### src/rtl/fb_pkg.sv
// rtl/fb_pkg.sv - frame-buffer geometry, slot map and loader state type
// Shared by the loader and the display reader so both agree on slot placement.
package fb_pkg;

  localparam int IMG_W     = 320;
  localparam int IMG_H     = 240;
  localparam int NUM_SLOTS = 3;
  localparam int SLOT_SIZE = IMG_W * IMG_H;

  localparam int SLOT_BASE [4] = '{0, SLOT_SIZE, 2 * SLOT_SIZE, 3 * SLOT_SIZE};

  typedef enum logic [1:0] {
    IDLE  = 2'd0,
    ARMED = 2'd1,
    RECV  = 2'd2
  } state_t;

  // Slot base as a sum of the slot size, so callers never need a multiplier.
  function automatic int slot_base(input int slot_idx, input int slot_size);
    case (slot_idx)
      0:       return 0;
      1:       return slot_size;
      2:       return slot_size + slot_size;
      default: return slot_size + slot_size + slot_size;
    endcase
  endfunction

endpackage

### src/rtl/fb_addr_gen.sv
// rtl/fb_addr_gen.sv - pixel x/y counters and incremental linear write address
// load_base marks the accepted byte as pixel (0,0); step marks any later pixel.
module fb_addr_gen #(
  parameter int ADDS_WIDTH = 18,
  parameter int IMG_W      = 320,
  parameter int IMG_H      = 240
) (
  input  logic                  clk,
  input  logic                  rst_n,
  input  logic                  clear_i,
  input  logic                  load_base_i,
  input  logic                  step_i,
  input  logic [ADDS_WIDTH-1:0] base_i,
  output logic [ADDS_WIDTH-1:0] pix_addr_o,
  output logic                  last_o
);

  localparam int XW = $clog2(IMG_W);
  localparam int YW = $clog2(IMG_H);
  localparam logic [XW-1:0] X_MAX = XW'(IMG_W - 1);
  localparam logic [YW-1:0] Y_MAX = YW'(IMG_H - 1);

  logic [XW-1:0]         x_q, x_d;
  logic [YW-1:0]         y_q, y_d;
  logic [ADDS_WIDTH-1:0] addr_q, addr_d;

  always_comb begin
    x_d    = x_q;
    y_d    = y_q;
    addr_d = addr_q;
    if (clear_i) begin
      x_d    = '0;
      y_d    = '0;
      addr_d = '0;
    end else if (load_base_i) begin
      x_d    = XW'(1);
      y_d    = '0;
      addr_d = base_i + ADDS_WIDTH'(1);
    end else if (step_i) begin
      addr_d = addr_q + ADDS_WIDTH'(1);
      if (x_q == X_MAX) begin
        x_d = '0;
        y_d = y_q + YW'(1);
      end else begin
        x_d = x_q + XW'(1);
      end
    end
  end

  always_ff @(posedge clk or negedge rst_n) begin
    if (!rst_n) begin
      x_q    <= '0;
      y_q    <= '0;
      addr_q <= '0;
    end else begin
      x_q    <= x_d;
      y_q    <= y_d;
      addr_q <= addr_d;
    end
  end

  // A restarting pixel goes to the slot base rather than the running address.
  assign pix_addr_o = load_base_i ? base_i : addr_q;
  assign last_o     = (x_q == X_MAX) && (y_q == Y_MAX);

endmodule

### src/rtl/fb_loader.sv
// rtl/fb_loader.sv - streams a row-major image into one slot of the pixel memory
// Owns the memory write port; one registered write per accepted pixel.
module fb_loader #(
  parameter int DATA_WIDTH = 8,
  parameter int ADDS_WIDTH = 18,
  parameter int IMG_W      = fb_pkg::IMG_W,
  parameter int IMG_H      = fb_pkg::IMG_H,
  parameter int NUM_SLOTS  = fb_pkg::NUM_SLOTS
) (
  input  logic                  clk,
  input  logic                  rst_n,
  input  logic                  start,
  input  logic [1:0]            slot,
  input  logic                  abort,
  input  logic [DATA_WIDTH-1:0] s_data,
  input  logic                  s_valid,
  input  logic                  s_sof,
  output logic                  s_ready,
  output logic                  mem_we,
  output logic [ADDS_WIDTH-1:0] mem_addr,
  output logic [DATA_WIDTH-1:0] mem_wdata,
  output logic                  busy,
  output logic                  frame_done,
  output logic                  sof_err,
  output logic                  slot_err
);

  import fb_pkg::*;

  localparam int SLOT_SZ = IMG_W * IMG_H;

  if (NUM_SLOTS * SLOT_SZ > (1 << ADDS_WIDTH)) begin : g_size_check
    $error("fb_loader: image slots exceed the memory address space");
  end
  if (NUM_SLOTS > 4) begin : g_slot_check
    $error("fb_loader: slot index is only two bits wide");
  end

  localparam logic [ADDS_WIDTH-1:0] BASE_LUT [4] = '{
    ADDS_WIDTH'(slot_base(0, SLOT_SZ)),
    ADDS_WIDTH'(slot_base(1, SLOT_SZ)),
    ADDS_WIDTH'(slot_base(2, SLOT_SZ)),
    ADDS_WIDTH'(slot_base(3, SLOT_SZ))
  };

  state_t                  state_q, state_d;
  logic [ADDS_WIDTH-1:0]   base_q;
  logic                    mem_we_q, frame_done_q, sof_err_q, slot_err_q;
  logic [ADDS_WIDTH-1:0]   mem_addr_q;
  logic [DATA_WIDTH-1:0]   mem_wdata_q;

  logic                    slot_ok, start_ok, accept;
  logic                    wr_en, ag_clear, ag_load, ag_step;
  logic                    frame_done_d, sof_err_d, slot_err_d;
  logic                    is_last;
  logic [ADDS_WIDTH-1:0]   pix_addr;

  assign slot_ok  = int'(slot) < NUM_SLOTS;
  assign start_ok = (state_q == IDLE) && start && !abort && slot_ok;
  assign accept   = s_valid && s_ready;

  always_ff @(posedge clk or negedge rst_n) begin
    if (!rst_n) state_q <= IDLE;
    else        state_q <= state_d;
  end

  always_comb begin
    state_d = state_q;
    if (abort) begin
      state_d = IDLE;
    end else begin
      case (state_q)
        IDLE:    if (start_ok)                        state_d = ARMED;
        ARMED:   if (accept && s_sof)                 state_d = RECV;
        RECV:    if (accept && !s_sof && is_last)     state_d = IDLE;
        default:                                      state_d = IDLE;
      endcase
    end
  end

  // Abort outranks everything, including a byte accepted in the same cycle.
  always_comb begin
    s_ready      = (state_q == ARMED) || (state_q == RECV);
    busy         = (state_q == ARMED) || (state_q == RECV);
    wr_en        = accept && !abort && ((state_q == RECV) || s_sof);
    ag_load      = wr_en && s_sof;
    ag_step      = wr_en && !s_sof;
    ag_clear     = abort || start_ok;
    frame_done_d = ag_step && is_last;
    sof_err_d    = ag_load && (state_q == RECV);
    slot_err_d   = (state_q == IDLE) && start && !abort && !slot_ok;
  end

  fb_addr_gen #(
    .ADDS_WIDTH (ADDS_WIDTH),
    .IMG_W      (IMG_W),
    .IMG_H      (IMG_H)
  ) u_addr_gen (
    .clk         (clk),
    .rst_n       (rst_n),
    .clear_i     (ag_clear),
    .load_base_i (ag_load),
    .step_i      (ag_step),
    .base_i      (base_q),
    .pix_addr_o  (pix_addr),
    .last_o      (is_last)
  );

  always_ff @(posedge clk or negedge rst_n) begin
    if (!rst_n) begin
      base_q       <= '0;
      mem_we_q     <= 1'b0;
      mem_addr_q   <= '0;
      mem_wdata_q  <= '0;
      frame_done_q <= 1'b0;
      sof_err_q    <= 1'b0;
      slot_err_q   <= 1'b0;
    end else begin
      if (start_ok) base_q <= BASE_LUT[slot];
      mem_we_q     <= wr_en;
      if (wr_en) begin
        mem_addr_q  <= pix_addr;
        mem_wdata_q <= s_data;
      end
      frame_done_q <= frame_done_d;
      sof_err_q    <= sof_err_d;
      slot_err_q   <= slot_err_d;
    end
  end

  assign mem_we     = mem_we_q;
  assign mem_addr   = mem_addr_q;
  assign mem_wdata  = mem_wdata_q;
  assign frame_done = frame_done_q;
  assign sof_err    = sof_err_q;
  assign slot_err   = slot_err_q;

endmodule
### config.mk
export PLATFORM = asap7
export DESIGN_NAME = fb_loader
export DESIGN_NICKNAME = d
export VERILOG_FILES = /design/src/rtl/fb_pkg.sv /design/src/rtl/fb_addr_gen.sv /design/src/rtl/fb_loader.sv
export SDC_FILE = /design/constraint.sdc
export NUM_CORES = 1
export LEC_CHECK = 0
export BUFFER_PORTS_ARGS = -buffer_cell BUFx2_ASAP7_75t_R
export CELL_PAD_IN_SITES_DETAIL_PLACEMENT = 1
export CELL_PAD_IN_SITES_GLOBAL_PLACEMENT = 2
export CORE_UTILIZATION = 36
export CORNER = BC
export CTS_CLUSTER_SIZE = 25
export DETAILED_ROUTE_END_ITERATION = 10
export HOLD_SLACK_MARGIN = 5.0
export PLACE_DENSITY = 0.77
export SETUP_SLACK_MARGIN = 50.0
export SYNTH_ARGS = -nofsm -noshare
export SYNTH_HDL_FRONTEND = slang
export SYNTH_SLANG_ARGS = --single-unit
### constraint.sdc
# times in ps, capacitances in fF
create_clock -name clk -period 220 [get_ports clk]
set_clock_uncertainty 20 [all_clocks]
set_input_delay 22 -clock clk [delete_from_list [all_inputs] [get_ports clk]]
set_output_delay 22 -clock clk [all_outputs]
set_load 2 [all_outputs]
Word-level counts from Yosys, hierarchy flattened
Cells that the tools add are included. W data, S select, Z words.

Logic and storage cells: 71. Output and inout port bits: 32. Input port bits: 16. Bits in registers: 85.

Eq/ne operators: 7. Bitwise gates (word level): 1. Order comparisons: 2. Add/subtract/negate cells: 4. Mux-type cells: 20. Reduce and logical (&&, ||, !) cells: 26.

Operator list (count): $mux W18 (6); $add A18 B1 Y18 const B (2); $bmux W18 S2 (1); $mux W9 (4); $mux W8 (4); $logic_and A1 B1 Y1 (15); $add A9 B1 Y9 const B (1); $eq A9 B9 Y1 const B (1); $ne A3 B3 Y1 const B (3); $add A8 B1 Y8 const B (1); $eq A8 B8 Y1 const B (1); $mux W2 (4); $pmux W2 S3 (1); $reduce_bool A3 Y1 (2); $ge A3 B3 Y1 const B (1); $logic_not A1 Y1 (3); $logic_or A1 B1 Y1 (3); $not A2 Y3 (1); $reduce_and A3 Y1 (1); $eq A2 B1 Y1 const B (1); $eq A2 B2 Y1 const B (1); $logic_not A2 Y1 (1); $lt A2 B2 Y1 const B (1); $reduce_and A2 Y1 (1).

Logic depth before layout (Yosys ltp)
Gate-level depths: netlist (run 1).

Word-level depth: 9. Depth in mapped cells: 10. Gate-level depth less buffers: 7.

Hierarchy
A second synthesis (run 1) with hierarchy kept.

Cells, all modules: 432. Area, all modules: 60.886 um^2.

Modules (own cells, without submodules): fb_addr_gen (seq. area each 13.268 um^2, instances 1, cells each 255, area an instance 34.671 um^2); fb_loader (seq. area each 14.405 um^2, instances 1, cells each 177, area an instance 26.215 um^2).

Worst setup path after synthesis (run 1)
OpenSTA, ideal clock, no wires.

Kind: flip-flop to flip-flop. Start point: register u_addr_gen.addr_q[1]. End point: register u_addr_gen.addr_q[14]. Library setup time: 15.9 ps. Setup slack: -26.8 ps. Arrival: 210.9 ps. Buffers on the path: 0. Period minus slack after synthesis: 246.8 ps. Cell stages (with the launch flop): 7. Cells stage by stage: DFFASRHQNx1 -> OR3x1 -> OR4x1 -> OR4x1 -> OR5x1 -> XNOR2x1 -> OAI22x1.

Word-level cells in the longest chain between the ends: 4.

RTL lines: start: declaration (RTL line fb_addr_gen.sv:25) `logic [ADDS_WIDTH-1:0] addr_q, addr_d;`; start signal: assignment (RTL line fb_addr_gen.sv:58) `addr_q <= addr_d;`; $add A18 B1 Y18 (RTL line fb_addr_gen.sv:40) `addr_d = addr_q + ADDS_WIDTH'(1);`; $mux W18 (RTL line fb_addr_gen.sv:39) `end else if (step_i) begin`; $mux W18 (RTL line fb_addr_gen.sv:35) `end else if (load_base_i) begin`; $mux W18 (RTL line fb_addr_gen.sv:31) `if (clear_i) begin`.

No other way between the ends. The select of a mux whose other input is x is not followed. A chain may end at the register's enable or synchronous reset.

Worst setup path in the final report (run 1)
Start point: register state_q[1]. End point: register u_addr_gen.addr_q[17].

Word-level cells in the longest chain between the ends: 8.

RTL lines: start: declaration (RTL line fb_loader.sv:46) `state_t state_q, state_d;`; start signal: assignment (RTL line fb_loader.sv:64) `else state_q <= state_d;`; $eq A2 B1 Y1 or $eq A2 B2 Y1 (tied branches) (RTL line fb_loader.sv:83, fb_loader.sv:85); $logic_or A1 B1 Y1 (RTL line fb_loader.sv:83) `s_ready = (state_q == ARMED) || (state_q == RECV);`; $logic_and A1 B1 Y1 (RTL line fb_loader.sv:60) `assign accept = s_valid && s_ready;`; $logic_and A1 B1 Y1 (2 in series) (RTL line fb_loader.sv:85) `wr_en = accept && !abort && ((state_q == RECV) || s_sof);`; $logic_and A1 B1 Y1 (RTL line fb_loader.sv:86) `ag_load = wr_en && s_sof;`; $mux W18 (RTL line fb_addr_gen.sv:35); $mux W18 (RTL line fb_addr_gen.sv:31).

Parallel ways exist; a longest one is shown, timed or not.

==> summary by stage, run 1 <==
Power
The total power consumption of the routed design is 1162 µW. The leakage power total is 0.04943 µW. Across the VDD grid, the largest voltage drop is 3.342 mV.

The total power density per cell area is 14440 nW/µm².

STA
Setup repair after global routing could not meet its margin everywhere. The number of max-slew violations in the final report is 0. Setup violations remaining at the end of the flow were counted as 57. The final hold slack is 5.308 ps. In the post-route analysis, the smallest setup slack over all paths is -16.60 ps. The worst max-slew margin expressed relative to the limit is 77.62%. The hold violation count in the final report is 0.

For the pin with the worst max-slew slack, the measured transition is 71.61 ps. The routed design could run at a clock period as short as 236.6 ps. After layout, the worst path uses 107.5% of the clock period. The maximum clock rate is 4.227 GHz.

Synthesis
The largest total area in the synthesized netlist belongs to DFFASRHQNx1_ASAP7_75t_R. The part of the Yosys area used for sequential elements is 50.45%. The post-synthesis instance area is 54.85 µm². The dominant register cell in the synthesized netlist is DFFASRHQNx1_ASAP7_75t_R. The share of async-settable or async-resettable flops after synthesis is 100.0%.

The number of warnings printed during yosys synthesis is 1. Synthesis instantiated 34 different standard cells from the library. Sorting the synthesized cells by how often they occur yields 73 x DFFASRHQNx1_ASAP7_75t_R, 48 x INVx1_ASAP7_75t_R, 34 x AO21x1_ASAP7_75t_R, 27 x OAI21x1_ASAP7_75t_R, 23 x AND2x2_ASAP7_75t_R. The average instance in the mapped netlist occupies 0.1482 µm². The most common cell in the synthesized netlist is DFFASRHQNx1_ASAP7_75t_R. The area share of the leading cell type in the synthesized netlist is 50.45%.

The number of cells produced by synthesis is 370. Synthesis inferred 73 register bits. In the post-synthesis netlist, the biggest area contributors are DFFASRHQNx1_ASAP7_75t_R 50%, OAI21x1_ASAP7_75t_R 5.7%, AO21x1_ASAP7_75t_R 5.4%.

Layout
The number of antenna diodes in the final layout is 0. Relative to the synthesized area, the layout overhead comes to 46.70%. The final net count is 639. The count of cells in the finished layout, fillers not included, comes to 718. Of the cells placed in the final design, the portion with a size suffix greater than 1 is 45.54%.

Die
The standard cell core area is 149.6 µm². The effective utilization at floorplan is 36.67%. Row generation in the floorplan step produced 45 rows. The die covers 205.7 µm².

Pin placement for this block handled 48 I/O pins. From bottom edge to top edge, the die measures 14.34 µm. The die width is 14.34 µm.

Worst hold path
The tightest min-delay check is of the in -> async type.

Clock network
For the worst-skew pair, the clock arrives at the later sink with an insertion delay of 48 ps. The clock tree root driver cell is BUFx4_ASAP7_75t_R. The clock tree from TritonCTS is done.

The tree built by TritonCTS fans out to 73 sinks. Counting along the longest clock path gives a buffer depth of 2. Clock tree synthesis inserted a total of 9 buffers. The H-tree was split into 3 levels.

The clock-pin slew on the worst setup and hold paths is 18 ps.

Critical path
The signal on the critical path passes through XNOR2x1 > BUFx3 > OR3x2 > AO21x2 > OR4x1 > XOR2x2 > OAI22x1. The kind of cell with the highest combined delay on the critical path is simple AND/OR/NAND/NOR gates. STA classifies the critical path startpoint as a flop.

The critical path class is reg -> reg. The critical-path cell with the highest stage delay is DFFASRHQNx1_ASAP7_75t_R. The highest fanout seen on the critical path is 5. On the worst path, the slowest cell contributes a delay of 52 ps. STA classifies the critical path endpoint as a flop.

The setup check on the worst reg-to-reg path leaves a slack of -17 ps. At the worst endpoint, the required time is 234 ps. The data arrival time of the worst path is 250 ps. The total buffers and inverters traversed by the critical path is 1.

Place
The number of port buffers is 47. After legalization and detailed placement, the total HPWL measured 853.8 µm. The cell count after placement is 621. At the end of routability-driven placement, the weighted congestion stood at 0.5329.

Global routing
The total global routing track utilization is 7.898%. Entering global routing, the biggest net connects 29 pins. The first global-routing pass estimated 2098 µm of wire. The overflow left after global routing is 0.

The number of global-route vias before repair is 4355.

Route
Wire segments on M3 add up to 675 µm in the final route. Dividing the detail-routed via count by the number of cells gives 6.010. Across all layers, the routed design uses 4315 vias. For this block, wires on M2 add up to 504 µm. The detail route stage leaves a number of antenna-violating nets equal to 0. The iteration count of the initial detailed-routing pass is 3. The per-cell routed wire length is 1.780 µm. After detailed routing, the number of remaining DRC violations is 0. The number of DRC markers after the initial detailed-route iteration is 74. The routed design uses 72 µm of M4 wire.

Wires add up to 1278 µm.

Status
The flow ran to the end, but the final reports show violations. The checks that failed: negative setup slack.

Run
Across the run, the number of max-cap violations was 0.
-- cell usage in the layout (no fill, tap or decap), types with 5 or more instances in the layout --
cell / netlist / layout
AND3x1_ASAP7_75t_R: 13 / 13
OR2x2_ASAP7_75t_R: 6 / 6
BUFx12f_ASAP7_75t_R: 0 / 6
AO21x2_ASAP7_75t_R: 0 / 6
OA211x2_ASAP7_75t_R: 8 / 8
OR4x1_ASAP7_75t_R: 13 / 13
TIEHIx1_ASAP7_75t_R: 1 / 73
AOI21x1_ASAP7_75t_R: 5 / 5
OAI21x1_ASAP7_75t_R: 27 / 27
OAI22x1_ASAP7_75t_R: 8 / 8
BUFx6f_ASAP7_75t_R: 3 / 24
AND2x4_ASAP7_75t_R: 0 / 19
DFFASRHQNx1_ASAP7_75t_R: 73 / 73
NAND2x1_ASAP7_75t_R: 19 / 15
AO21x1_ASAP7_75t_R: 34 / 28
BUFx4_ASAP7_75t_R: 0 / 9
NOR2x1_ASAP7_75t_R: 11 / 8
INVx1_ASAP7_75t_R: 48 / 44
OA21x2_ASAP7_75t_R: 14 / 14
BUFx2_ASAP7_75t_R: 13 / 93
BUFx3_ASAP7_75t_R: 1 / 65
OR3x1_ASAP7_75t_R: 22 / 21
-- stage by stage --
step	setup slack (ps)	utilization [%]	TNS [ps]	area (µm²)
detailed placement	-14.10	46.50	-225.4	69.56
floorplan	-24.05	-	-260.5	60.39
global route	-19.97	53.79	-722.4	80.47
CTS	-14.08	52.75	-268.4	78.91
finish	-16.60	53.79	-456.8	80.47
global placement	-11.63	46.50	-179.7	69.56
-- kinds of logic after synthesis --
family          share of synthesized area, %
simple gates                           19.27
compound gates                         20.63
flops                                  50.45
buf+inv                                6.858
xor+xnor                               2.711
other cells                          0.07974
-- worst register-to-register path, stage by stage (launching register included) --
cell and delay [ps]:
DFFASRHQNx1_ASAP7_75t_R 52, XNOR2x1_ASAP7_75t_R 24, BUFx3_ASAP7_75t_R 17, OR3x2_ASAP7_75t_R 26
AO21x2_ASAP7_75t_R 24, OR4x1_ASAP7_75t_R 28, XOR2x2_ASAP7_75t_R 21, OAI22x1_ASAP7_75t_R 11
-- routing by layer --
layer	GRT usage, %	up-vias	part of all wire [%]
M7	0	-	0
M6	0	0	0
M5	1.884	0	2.0
M4	2.227	28	5.6
M3	17.14	168	53
M2	17.01	2436	39
M1	-	1683	-
-- worst paths after layout --
check                           cells after the start                                 to                    start
worst min-delay path                                5                   mem_we$_DFF_PN0_                    rst_n
max in group asynchronous                           6      u_addr_gen.y_q[6]$_DFFE_PN0P_                    rst_n
worst min register to register                      1            mem_addr[5]$_DFFE_PN0P_  mem_addr[5]$_DFFE_PN0P_
min in group clk                                    4               frame_done$_DFF_PN0_                    s_sof
worst max-delay path                                7  u_addr_gen.addr_q[17]$_DFFE_PN0P_   state_q[1]$_DFFE_PN0P_
worst max register to register                      7  u_addr_gen.addr_q[17]$_DFFE_PN0P_   state_q[1]$_DFFE_PN0P_
-- registers in the layout, indices dropped and copies added, names as in the netlist --
signal / cells
frame_done: 1
mem_addr: 18
u_addr_gen.y_q: 8
mem_wdata: 8
state_q: 2
u_addr_gen.addr_q: 18
slot_err: 1
base_q: 6
mem_we: 1
u_addr_gen.x_q: 9
sof_err: 1
-- timing repair --
item | CTS | global route
hold buffers | 44 | 1
gates resized for setup | 37 | 17
hold endpoints to repair | 91 | 1
gates cloned | 3 | 0
pin swaps | 20 | 18
setup buffers | 26 | 7
endpoints found under the setup margin | 73 | 75
-- power by group --
group | total, µW | internal, µW | leakage, µW | switching (µW)
combinational | 347 | 175 | 0.0403 | 172
clock | 377 | 192 | 0.00152 | 185
sequential | 439 | 408 | 0.00763 | 30.1
-- cell type report --
cell class | count | area, µm²
flip-flops and latches | 73 | 27.67
multi-input cells | 229 | 25.14
fillers | 1057 | 69.12
tie cells | 73 | 3.193
clock inverters | 3 | 0.2479
well taps | 90 | 2.624
clock buffers | 13 | 1.633
repair buffers | 188 | 17.58
inverters | 49 | 2.377
(Power assumes the default switching activity.)
==> run 2, diff against run 1 <==
Settings changed: PLACE_DENSITY 0.77 to 0.78.
==> summary by stage, run 2 (synthesized netlist as in run 1, its figures left out) <==
Power
The largest vdd supply drop is 4.374 mV. The clock network burns 32.0% of the power. The leakage power total is 0.05190 µW. Combinational cells account for 30.5% of the total power. The portion of total power attributed to sequential cells is 37.5%. The internal portion of the total power is 795.9 µW.

For this design the ratio of total power to cell area is 14270 nW/µm². Of the total power, the share spent switching nets is 32.01%. The switching power of the nets is 374.8 µW.

STA
The post-route clock period utilization is 109.3%. The time the worst path needs with I/O delays and setup is 240.5 ps. Hold is met by 8.761 ps. The hold violation count in the final report is 0.

The number of max-slew violations in the final report is 0. The final setup slack of the worst path is -20.45 ps. Timing would allow up to 4.159 GHz.

At the pin with the least slew margin, the transition time is 72.57 ps. The worst max-slew margin expressed relative to the limit is 77.32%. The setup TNS after final layout is -368.1 ps. Setup repair after global routing could not meet its margin everywhere. Setup violations remaining at the end of the flow were counted as 52.

Route
The post-detailed-route via-to-cell ratio is 6.019. The number of DRC markers after the initial detailed-route iteration is 87. For this block, the via count after detailed routing is 4400. Dividing the detail-routed wire length by the instance count gives 1.736 µm. In the routed design, unresolved DRC markers number 0. The detail route stage leaves a number of antenna-violating nets equal to 0.

The iteration count of the initial detailed-routing pass is 3. The final wirelength is 1269 µm.

Clock network
The clock latency reported for the late side of the worst-skew pair is 47 ps. The number of sinks on the clock net is 73. The clock tree root driver cell is BUFx4_ASAP7_75t_R. TritonCTS built the clock tree.

The worst-case clock buffer depth is 2. The depth of the CTS H-tree is 3. The number of clock buffers added by TritonCTS is 9. Clock-pin slew was measured on the worst setup and hold paths at 17 ps.

Die
The effective utilization at floorplan is 36.67%. The count of boundary I/O pins is 48. The floorplan step defined a core boundary enclosing 149.6 µm².

In this run the core area contains 45 standard-cell rows. The die width is 14.34 µm. The die is 14.34 µm tall. The die area is 205.7 µm².

Place
After legalization and detailed placement, the total HPWL measured 832.3 µm. The final weighted congestion of routability-driven global placement is 0.5329. In this run the tool buffered the top-level ports with 47 buffer cells.

Once placement completed, the tool counted placed cells totaling 623.

Critical path
The register-to-register setup slack is -20 ps. Traced cell by cell, the critical path runs through XNOR2x1 > BUFx3 > OR3x2 > AO21x2 > OR4x1 > XOR2x2 > OAI22x1. On the critical path, the stage with the largest delay is an instance of DFFASRHQNx1_ASAP7_75t_R. The critical path ends at u_addr_gen.addr_q[17]$_DFFE_PN0P_.

The total buffers and inverters traversed by the critical path is 1. In this run the critical register-to-register path is launched from state_q[1]$_DFFE_PN0P_. Counting cells, the worst reg-to-reg path comes to 7. The cell family contributing the most delay on the critical path is simple AND/OR/NAND/NOR gates. The largest incremental delay on the critical path is 54 ps. The timing startpoint of the critical path is state_q[1]$_DFFE_PN0P_.

Of all nets on the critical path, the largest fanout is 5. The required time at the endpoint of the critical path is 232 ps. The worst register-to-register path ends at u_addr_gen.addr_q[17]$_DFFE_PN0P_. The data arrival time of the worst path is 253 ps. The critical path class is reg -> reg. The cell depth of the worst setup path is 7. The sort of element at the end of the critical path is a flop. The type of origin of the critical path is a flop.

Global routing
Across every metal layer, demand over resource in global routing totals 7.657%. The total overflow left after global routing is 0. The maximum number of pins on one net before global-route repair is 28. The number of global-route vias before repair is 4314.

The global-route wire length before repair is 2036 µm.

Status
The run finished, with violations left. The checks that failed: negative setup slack.

Layout
In the final layout, the share of cells above drive strength 1 is 46.80%. The leading cell type in the layout, fill and taps excluded is BUFx2_ASAP7_75t_R. The number of standard cells in the layout, taps in and fillers out is 731. In the layout the commonest cells are 95 x BUFx2_ASAP7_75t_R, 73 x DFFASRHQNx1_ASAP7_75t_R, 73 x TIEHIx1_ASAP7_75t_R, 65 x BUFx3_ASAP7_75t_R, 44 x INVx1_ASAP7_75t_R. The fraction of the core area covered by cells at the end of the flow is 54.86%.

The antenna diode instance count is 0. For this run, the post-layout net count is 652. Compared with the post-synthesis result, the final layout area differs by 49.63%.

Worst hold path
The min-delay analysis places its worst path in the category in -> reg.

Run
Max-cap violations in this run came to 0.
[run 2: how the worst min path moves through the flow]
stage,slack [ps],end,cells after the start,from
2_1_floorplan,-15,base_q[11]$_DFFE_PN0P_,0,rst_n
3_3_place_gp,15,mem_addr[13]$_DFFE_PN0P_,1,rst_n
3_5_place_dp,15,mem_addr[13]$_DFFE_PN0P_,1,rst_n
4_1_cts,5,sof_err$_DFF_PN0_,5,abort
5_1_grt,7,sof_err$_DFF_PN0_,5,abort
6_report,9,sof_err$_DFF_PN0_,5,abort
[run 2: layer usage]
layer  vias up  global-route usage, %  routed length [µm]
M3         175                  15.82                 652
M6           0                      0                   0
M7           -                      0                   0
M4          33                  1.808                  66
M1        1712                      -                   -
M2        2480                  16.95                 513
M5           0                  2.777                  37
[run 2: what timing repair did]
action	CTS	global route
endpoints found under the hold margin	64	2
pin swaps	53	32
gates cloned	5	2
setup buffers	26	11
resized for setup	64	16
hold buffers	47	1
setup endpoints to repair	73	75
[run 2: stage by stage]
stage	instance area [µm²]	power (µW)	setup slack [ps]
final	82.07	1171	-20.45
after global routing	82.07	1213	-23.61
after CTS	80.26	1166	-17.85
after detailed placement	69.68	746.4	-17.54
after global placement	69.68	743.4	-14.61
after floorplan	60.39	636.4	-24.05
[run 2: tightest hold or removal path, delay by kind of cell]
family,cells,cell delay (ps)
buffers and inverters,4,53
and+or+nand+nor,1,13
[run 2: layout make-up]
cell class / instances / area, µm²
Inverter: 49 / 2.362
Tap cell: 90 / 2.624
Multi-Input combinational cell: 230 / 25.06
Clock inverter: 1 / 0.07290
Tie cell: 73 / 3.193
Sequential cell: 73 / 27.67
Timing Repair Buffer: 200 / 19.26
Fill cell: 1061 / 67.52
Clock buffer: 15 / 1.823
[run 2: power by group through the flow]
stage          Sequential (µW)  Combinational, µW  Clock (µW)
2_1_floorplan              450                186           0
3_3_place_gp               448                296           0
3_5_place_dp               449                298           0
4_1_cts                    439                346         381
5_1_grt                    441                376         397
6_report                   438                357         375
==> run 3, diff against run 2 <==
Settings changed: CTS_CLUSTER_SIZE 25 to unset, SYNTH_HIERARCHICAL set to 1, SYNTH_MINIMUM_KEEP_SIZE set to 0.
==> summary by stage, run 3 <==
Status
The flow ran to the end, but the final reports show violations. The final reports fail on negative setup slack.

Synthesis
The cell type with the highest aggregate area in the netlist is DFFASRHQNx1_ASAP7_75t_R. For this run, the leading register cell type out of synthesis is DFFASRHQNx1_ASAP7_75t_R. The most common cell in the synthesized netlist is DFFASRHQNx1_ASAP7_75t_R. The mapped netlist covers 60.89 µm².

The post-synthesis sequential element count is 73. By area the synthesized netlist is led by DFFASRHQNx1_ASAP7_75t_R 45%, AO21x1_ASAP7_75t_R 5.5%, OA211x2_ASAP7_75t_R 5.2%. The commonest cells after synthesis are 73 x DFFASRHQNx1_ASAP7_75t_R, 65 x INVx1_ASAP7_75t_R, 38 x AO21x1_ASAP7_75t_R, 27 x AND2x2_ASAP7_75t_R, 27 x OA211x2_ASAP7_75t_R. Counting distinct cell types in the post-synthesis netlist gives 40. The synthesized design devotes to its leading area cell type 45.45% of total area. The number of warnings printed during yosys synthesis is 33. The number of cells produced by synthesis is 432. The share of async-settable or async-resettable flops after synthesis is 100.0%. For this run, the register share of the synthesized area comes to 45.45%. Dividing the synthesized area by the synthesized cell count gives 0.1409 µm².

Die
48 I/O pins were placed. The die covers 225.1 µm². The core region is 164.5 µm². The initial utilization of the core area, before any placement, comes to 37.02%. Measured along the x axis, the die boundary spans 15.00 µm. In this run the core area contains 47 standard-cell rows.

From bottom edge to top edge, the die measures 15.00 µm.

Layout
Relative to the synthesized area, the layout overhead comes to 42.62%. The final net count is 710. The post-route netlist has 49.93% of its cells at a drive strength greater than 1. The total of fill cells in the finished design is 1159. Leaving out fill and tap cells, the most frequent cell in the layout is BUFx2_ASAP7_75t_R. The finished cells cover 86.84 µm². The fraction of the core area covered by cells at the end of the flow is 52.80%. 0 antenna diodes ended up in the layout. Leaving out fill and tap cells, the most frequent cells in the layout are 83 x BUFx2_ASAP7_75t_R, 73 x DFFASRHQNx1_ASAP7_75t_R, 73 x TIEHIx1_ASAP7_75t_R, 62 x BUFx3_ASAP7_75t_R, 60 x INVx1_ASAP7_75t_R. In the final layout, the multi-input gates occupy 29.50 µm². The area taken by flip-flops and latches is 27.67 µm².

Critical path
STA puts the critical path data required time at 234 ps. On the critical path the largest part of the delay comes from simple AND/OR/NAND/NOR gates. In this run the critical register-to-register path is captured at u_addr_gen/addr_q[17]$_DFFE_PN0P_. Among the stages of the critical path, the cell type that occurs most often is AO21x1_ASAP7_75t_R.

The largest incremental delay on the critical path is 47 ps. At the worst endpoint, the arrival time is 271 ps. The worst register-to-register path has a setup slack of -37 ps.

The cell depth of the worst setup path is 8. Along the worst path, the maximum fanout reaches 5. The worst setup path is captured at a flop. The slowest stage of the critical path is the DFFASRHQNx1_ASAP7_75t_R cell.

The type of origin of the critical path is a flop. Together, buffers and inverters on the worst path number 1. The worst-case reg-to-reg path depth is 8. The signal on the critical path passes through XOR2x2 > AND3x4 > BUFx6f > AND4x1 > AO21x1 > AND4x2 > AO21x1 > AO32x2.

The end point of the critical path is u_addr_gen/addr_q[17]$_DFFE_PN0P_. The critical path class is reg -> reg. The startpoint identified for the worst register-to-register timing path is state_q[1]$_DFFE_PN0P_.

The most critical setup path has its startpoint at state_q[1]$_DFFE_PN0P_.

Worst hold path
The cell depth of the worst hold path is 6. The min-delay analysis places its worst path in the category in -> reg.

Place
Before CTS, the worst setup slack after placement is -46.71 ps. The final weighted congestion of routability-driven global placement is 0.5419. The placed standard-cell area is 75.35 µm².

The number of port buffers is 47. The detailed placer's ending HPWL is 973.4 µm.

Route
The number of vias after detailed routing is 5008. The post-detailed-route via-to-cell ratio is 6.315. For this run, the detailed router's first-pass iteration total came to 3.

The number of design rule violations left after detail routing is 0. The final wirelength is 1508 µm. In this run the remaining antenna-violating nets after routing total 0.

The per-cell routed wire length is 1.902 µm. The detailed router finished its first iteration with 122 violations.

Global routing
Entering global routing, the biggest net connects 72 pins. The total global routing track utilization is 8.259%. The global-route wire length before repair is 2394 µm.

The number of global-route vias before repair came to 4819. Global routing finished with a remaining overflow of 0.

STA
The number of max-slew violations in the final report was 0. Based on the critical path, the design can be clocked at up to 3.892 GHz. The hold violation count in the final report came to 0. After layout, the worst path uses 116.8% of the clock period. At the pin with the least slew margin, the transition time is 245.0 ps. The setup TNS after final layout is -974.6 ps. The worst max-slew margin expressed relative to the limit is 23.44%.

Setup violations remaining at the end of the flow were counted as 55. Setup repair after global routing could not meet its margin everywhere. The final setup slack of the worst path is -36.94 ps. For the finished layout, the period the worst path requires is 256.9 ps.

Power
Across the VDD grid, the largest voltage drop is 4.277 mV. For this design the static power due to leakage is 0.05437 µW. The total power density per cell area is 12790 nW/µm².

Clock network
The worst-case clock buffer depth is 2. The number of buffers created by CTS is 9. TritonCTS built the clock tree. The H-tree was split into 3 levels.

The clock latency reported for the late side of the worst-skew pair is 48 ps. The clock drives 73 sinks. After clock tree synthesis, the clock-pin slew on the worst setup and hold paths is 17 ps.

The clock tree root driver cell is BUFx4_ASAP7_75t_R.

Run
The number of maximum-capacitance violations is 0.
==> run 3: cell count changes in the layout (fill, tap and decap cells not counted), moves of 11 or more <==
cell	change
AND2x2_ASAP7_75t_R	+11
TIELOx1_ASAP7_75t_R	+16
INVx1_ASAP7_75t_R	+16
AO32x1_ASAP7_75t_R	+13
BUFx2_ASAP7_75t_R	-12
AO21x2_ASAP7_75t_R	+18
OAI21x1_ASAP7_75t_R	-19
OA211x2_ASAP7_75t_R	+19
==> run 3: stage by stage <==
step / total power [µW] / hold slack (ps) / std cells
2_1_floorplan: 608.0 / -14.90 / 518
3_3_place_gp: 699.0 / 17.55 / 703
3_5_place_dp: 702.5 / 17.87 / 703
4_1_cts: 1108 / 5.711 / 785
5_1_grt: 1147 / 6.618 / 793
6_report: 1111 / 7.422 / 793
==> run 3: power by group <==
group | leakage [µW] | internal (µW) | total, µW | switching, µW
combinational | 0.0455 | 176 | 349 | 172
clock | 0.00135 | 168 | 356 | 188
sequential | 0.00752 | 384 | 407 | 22.6
total | 0.0544 | 729 | 1110 | 382
==> run 3: worst min path at each step <==
| stage | startpoint | to |
|---|---|---|
| finish | slot[0] | base_q[13]$_DFFE_PN0P_ |
| global route | slot[0] | base_q[13]$_DFFE_PN0P_ |
| CTS | slot[0] | base_q[13]$_DFFE_PN0P_ |
| detailed placement | start | slot_err$_DFF_PN0_ |
| global placement | start | slot_err$_DFF_PN0_ |
| floorplan | rst_n | base_q[11]$_DFFE_PN0P_ |
==> run 3: repair_timing <==
item | 4_1_cts | 5_1_grt
hold buffers | 36 | 1
endpoints found under the hold margin | 90 | 2
resized for setup | 89 | 17
pin swaps | 50 | 26
setup buffers | 22 | 5
setup endpoints to repair | 72 | 73
gates cloned | 8 | 2
==> run 3: final cells by class <==
class,count,area share [%]
clock buffers,12,1.662
well taps,94,3.156
repair buffers,189,20.80
flip-flops and latches,73,31.87
inverters,67,3.610
repair inverters,1,0.1007
multi-input cells,264,33.97
tie cells,89,4.483
clock inverters,4,0.3526
==> run 3: kinds of logic (layout without fill, tap and decap cells) <==
kind of cell	Yosys count	after routing	synth area share [%]
compound gates	124	124	21.79
simple gates	121	125	18.53
flops	73	73	45.45
other cells	3	89	0.2155
xor+xnor	15	15	3.951
buf+inv	96	273	10.06
==> run 3: worst min-delay path, stage by stage <==
cell,delay [ps]
BUFx2_ASAP7_75t_R,11
BUFx2_ASAP7_75t_R,14
BUFx2_ASAP7_75t_R,13
BUFx3_ASAP7_75t_R,14
NAND2x2_ASAP7_75t_R,8
OAI21x1_ASAP7_75t_R,5
==> run 3: per-layer routing <==
metal | track usage (%) | wire (µm) | up-vias
M7 | 0 | 0 | -
M1 | - | - | 1903
M5 | 2.316 | 31 | 0
M6 | 0 | 0 | 0
M3 | 17.25 | 763 | 183
M2 | 18.79 | 630 | 2893
M4 | 1.775 | 83 | 29
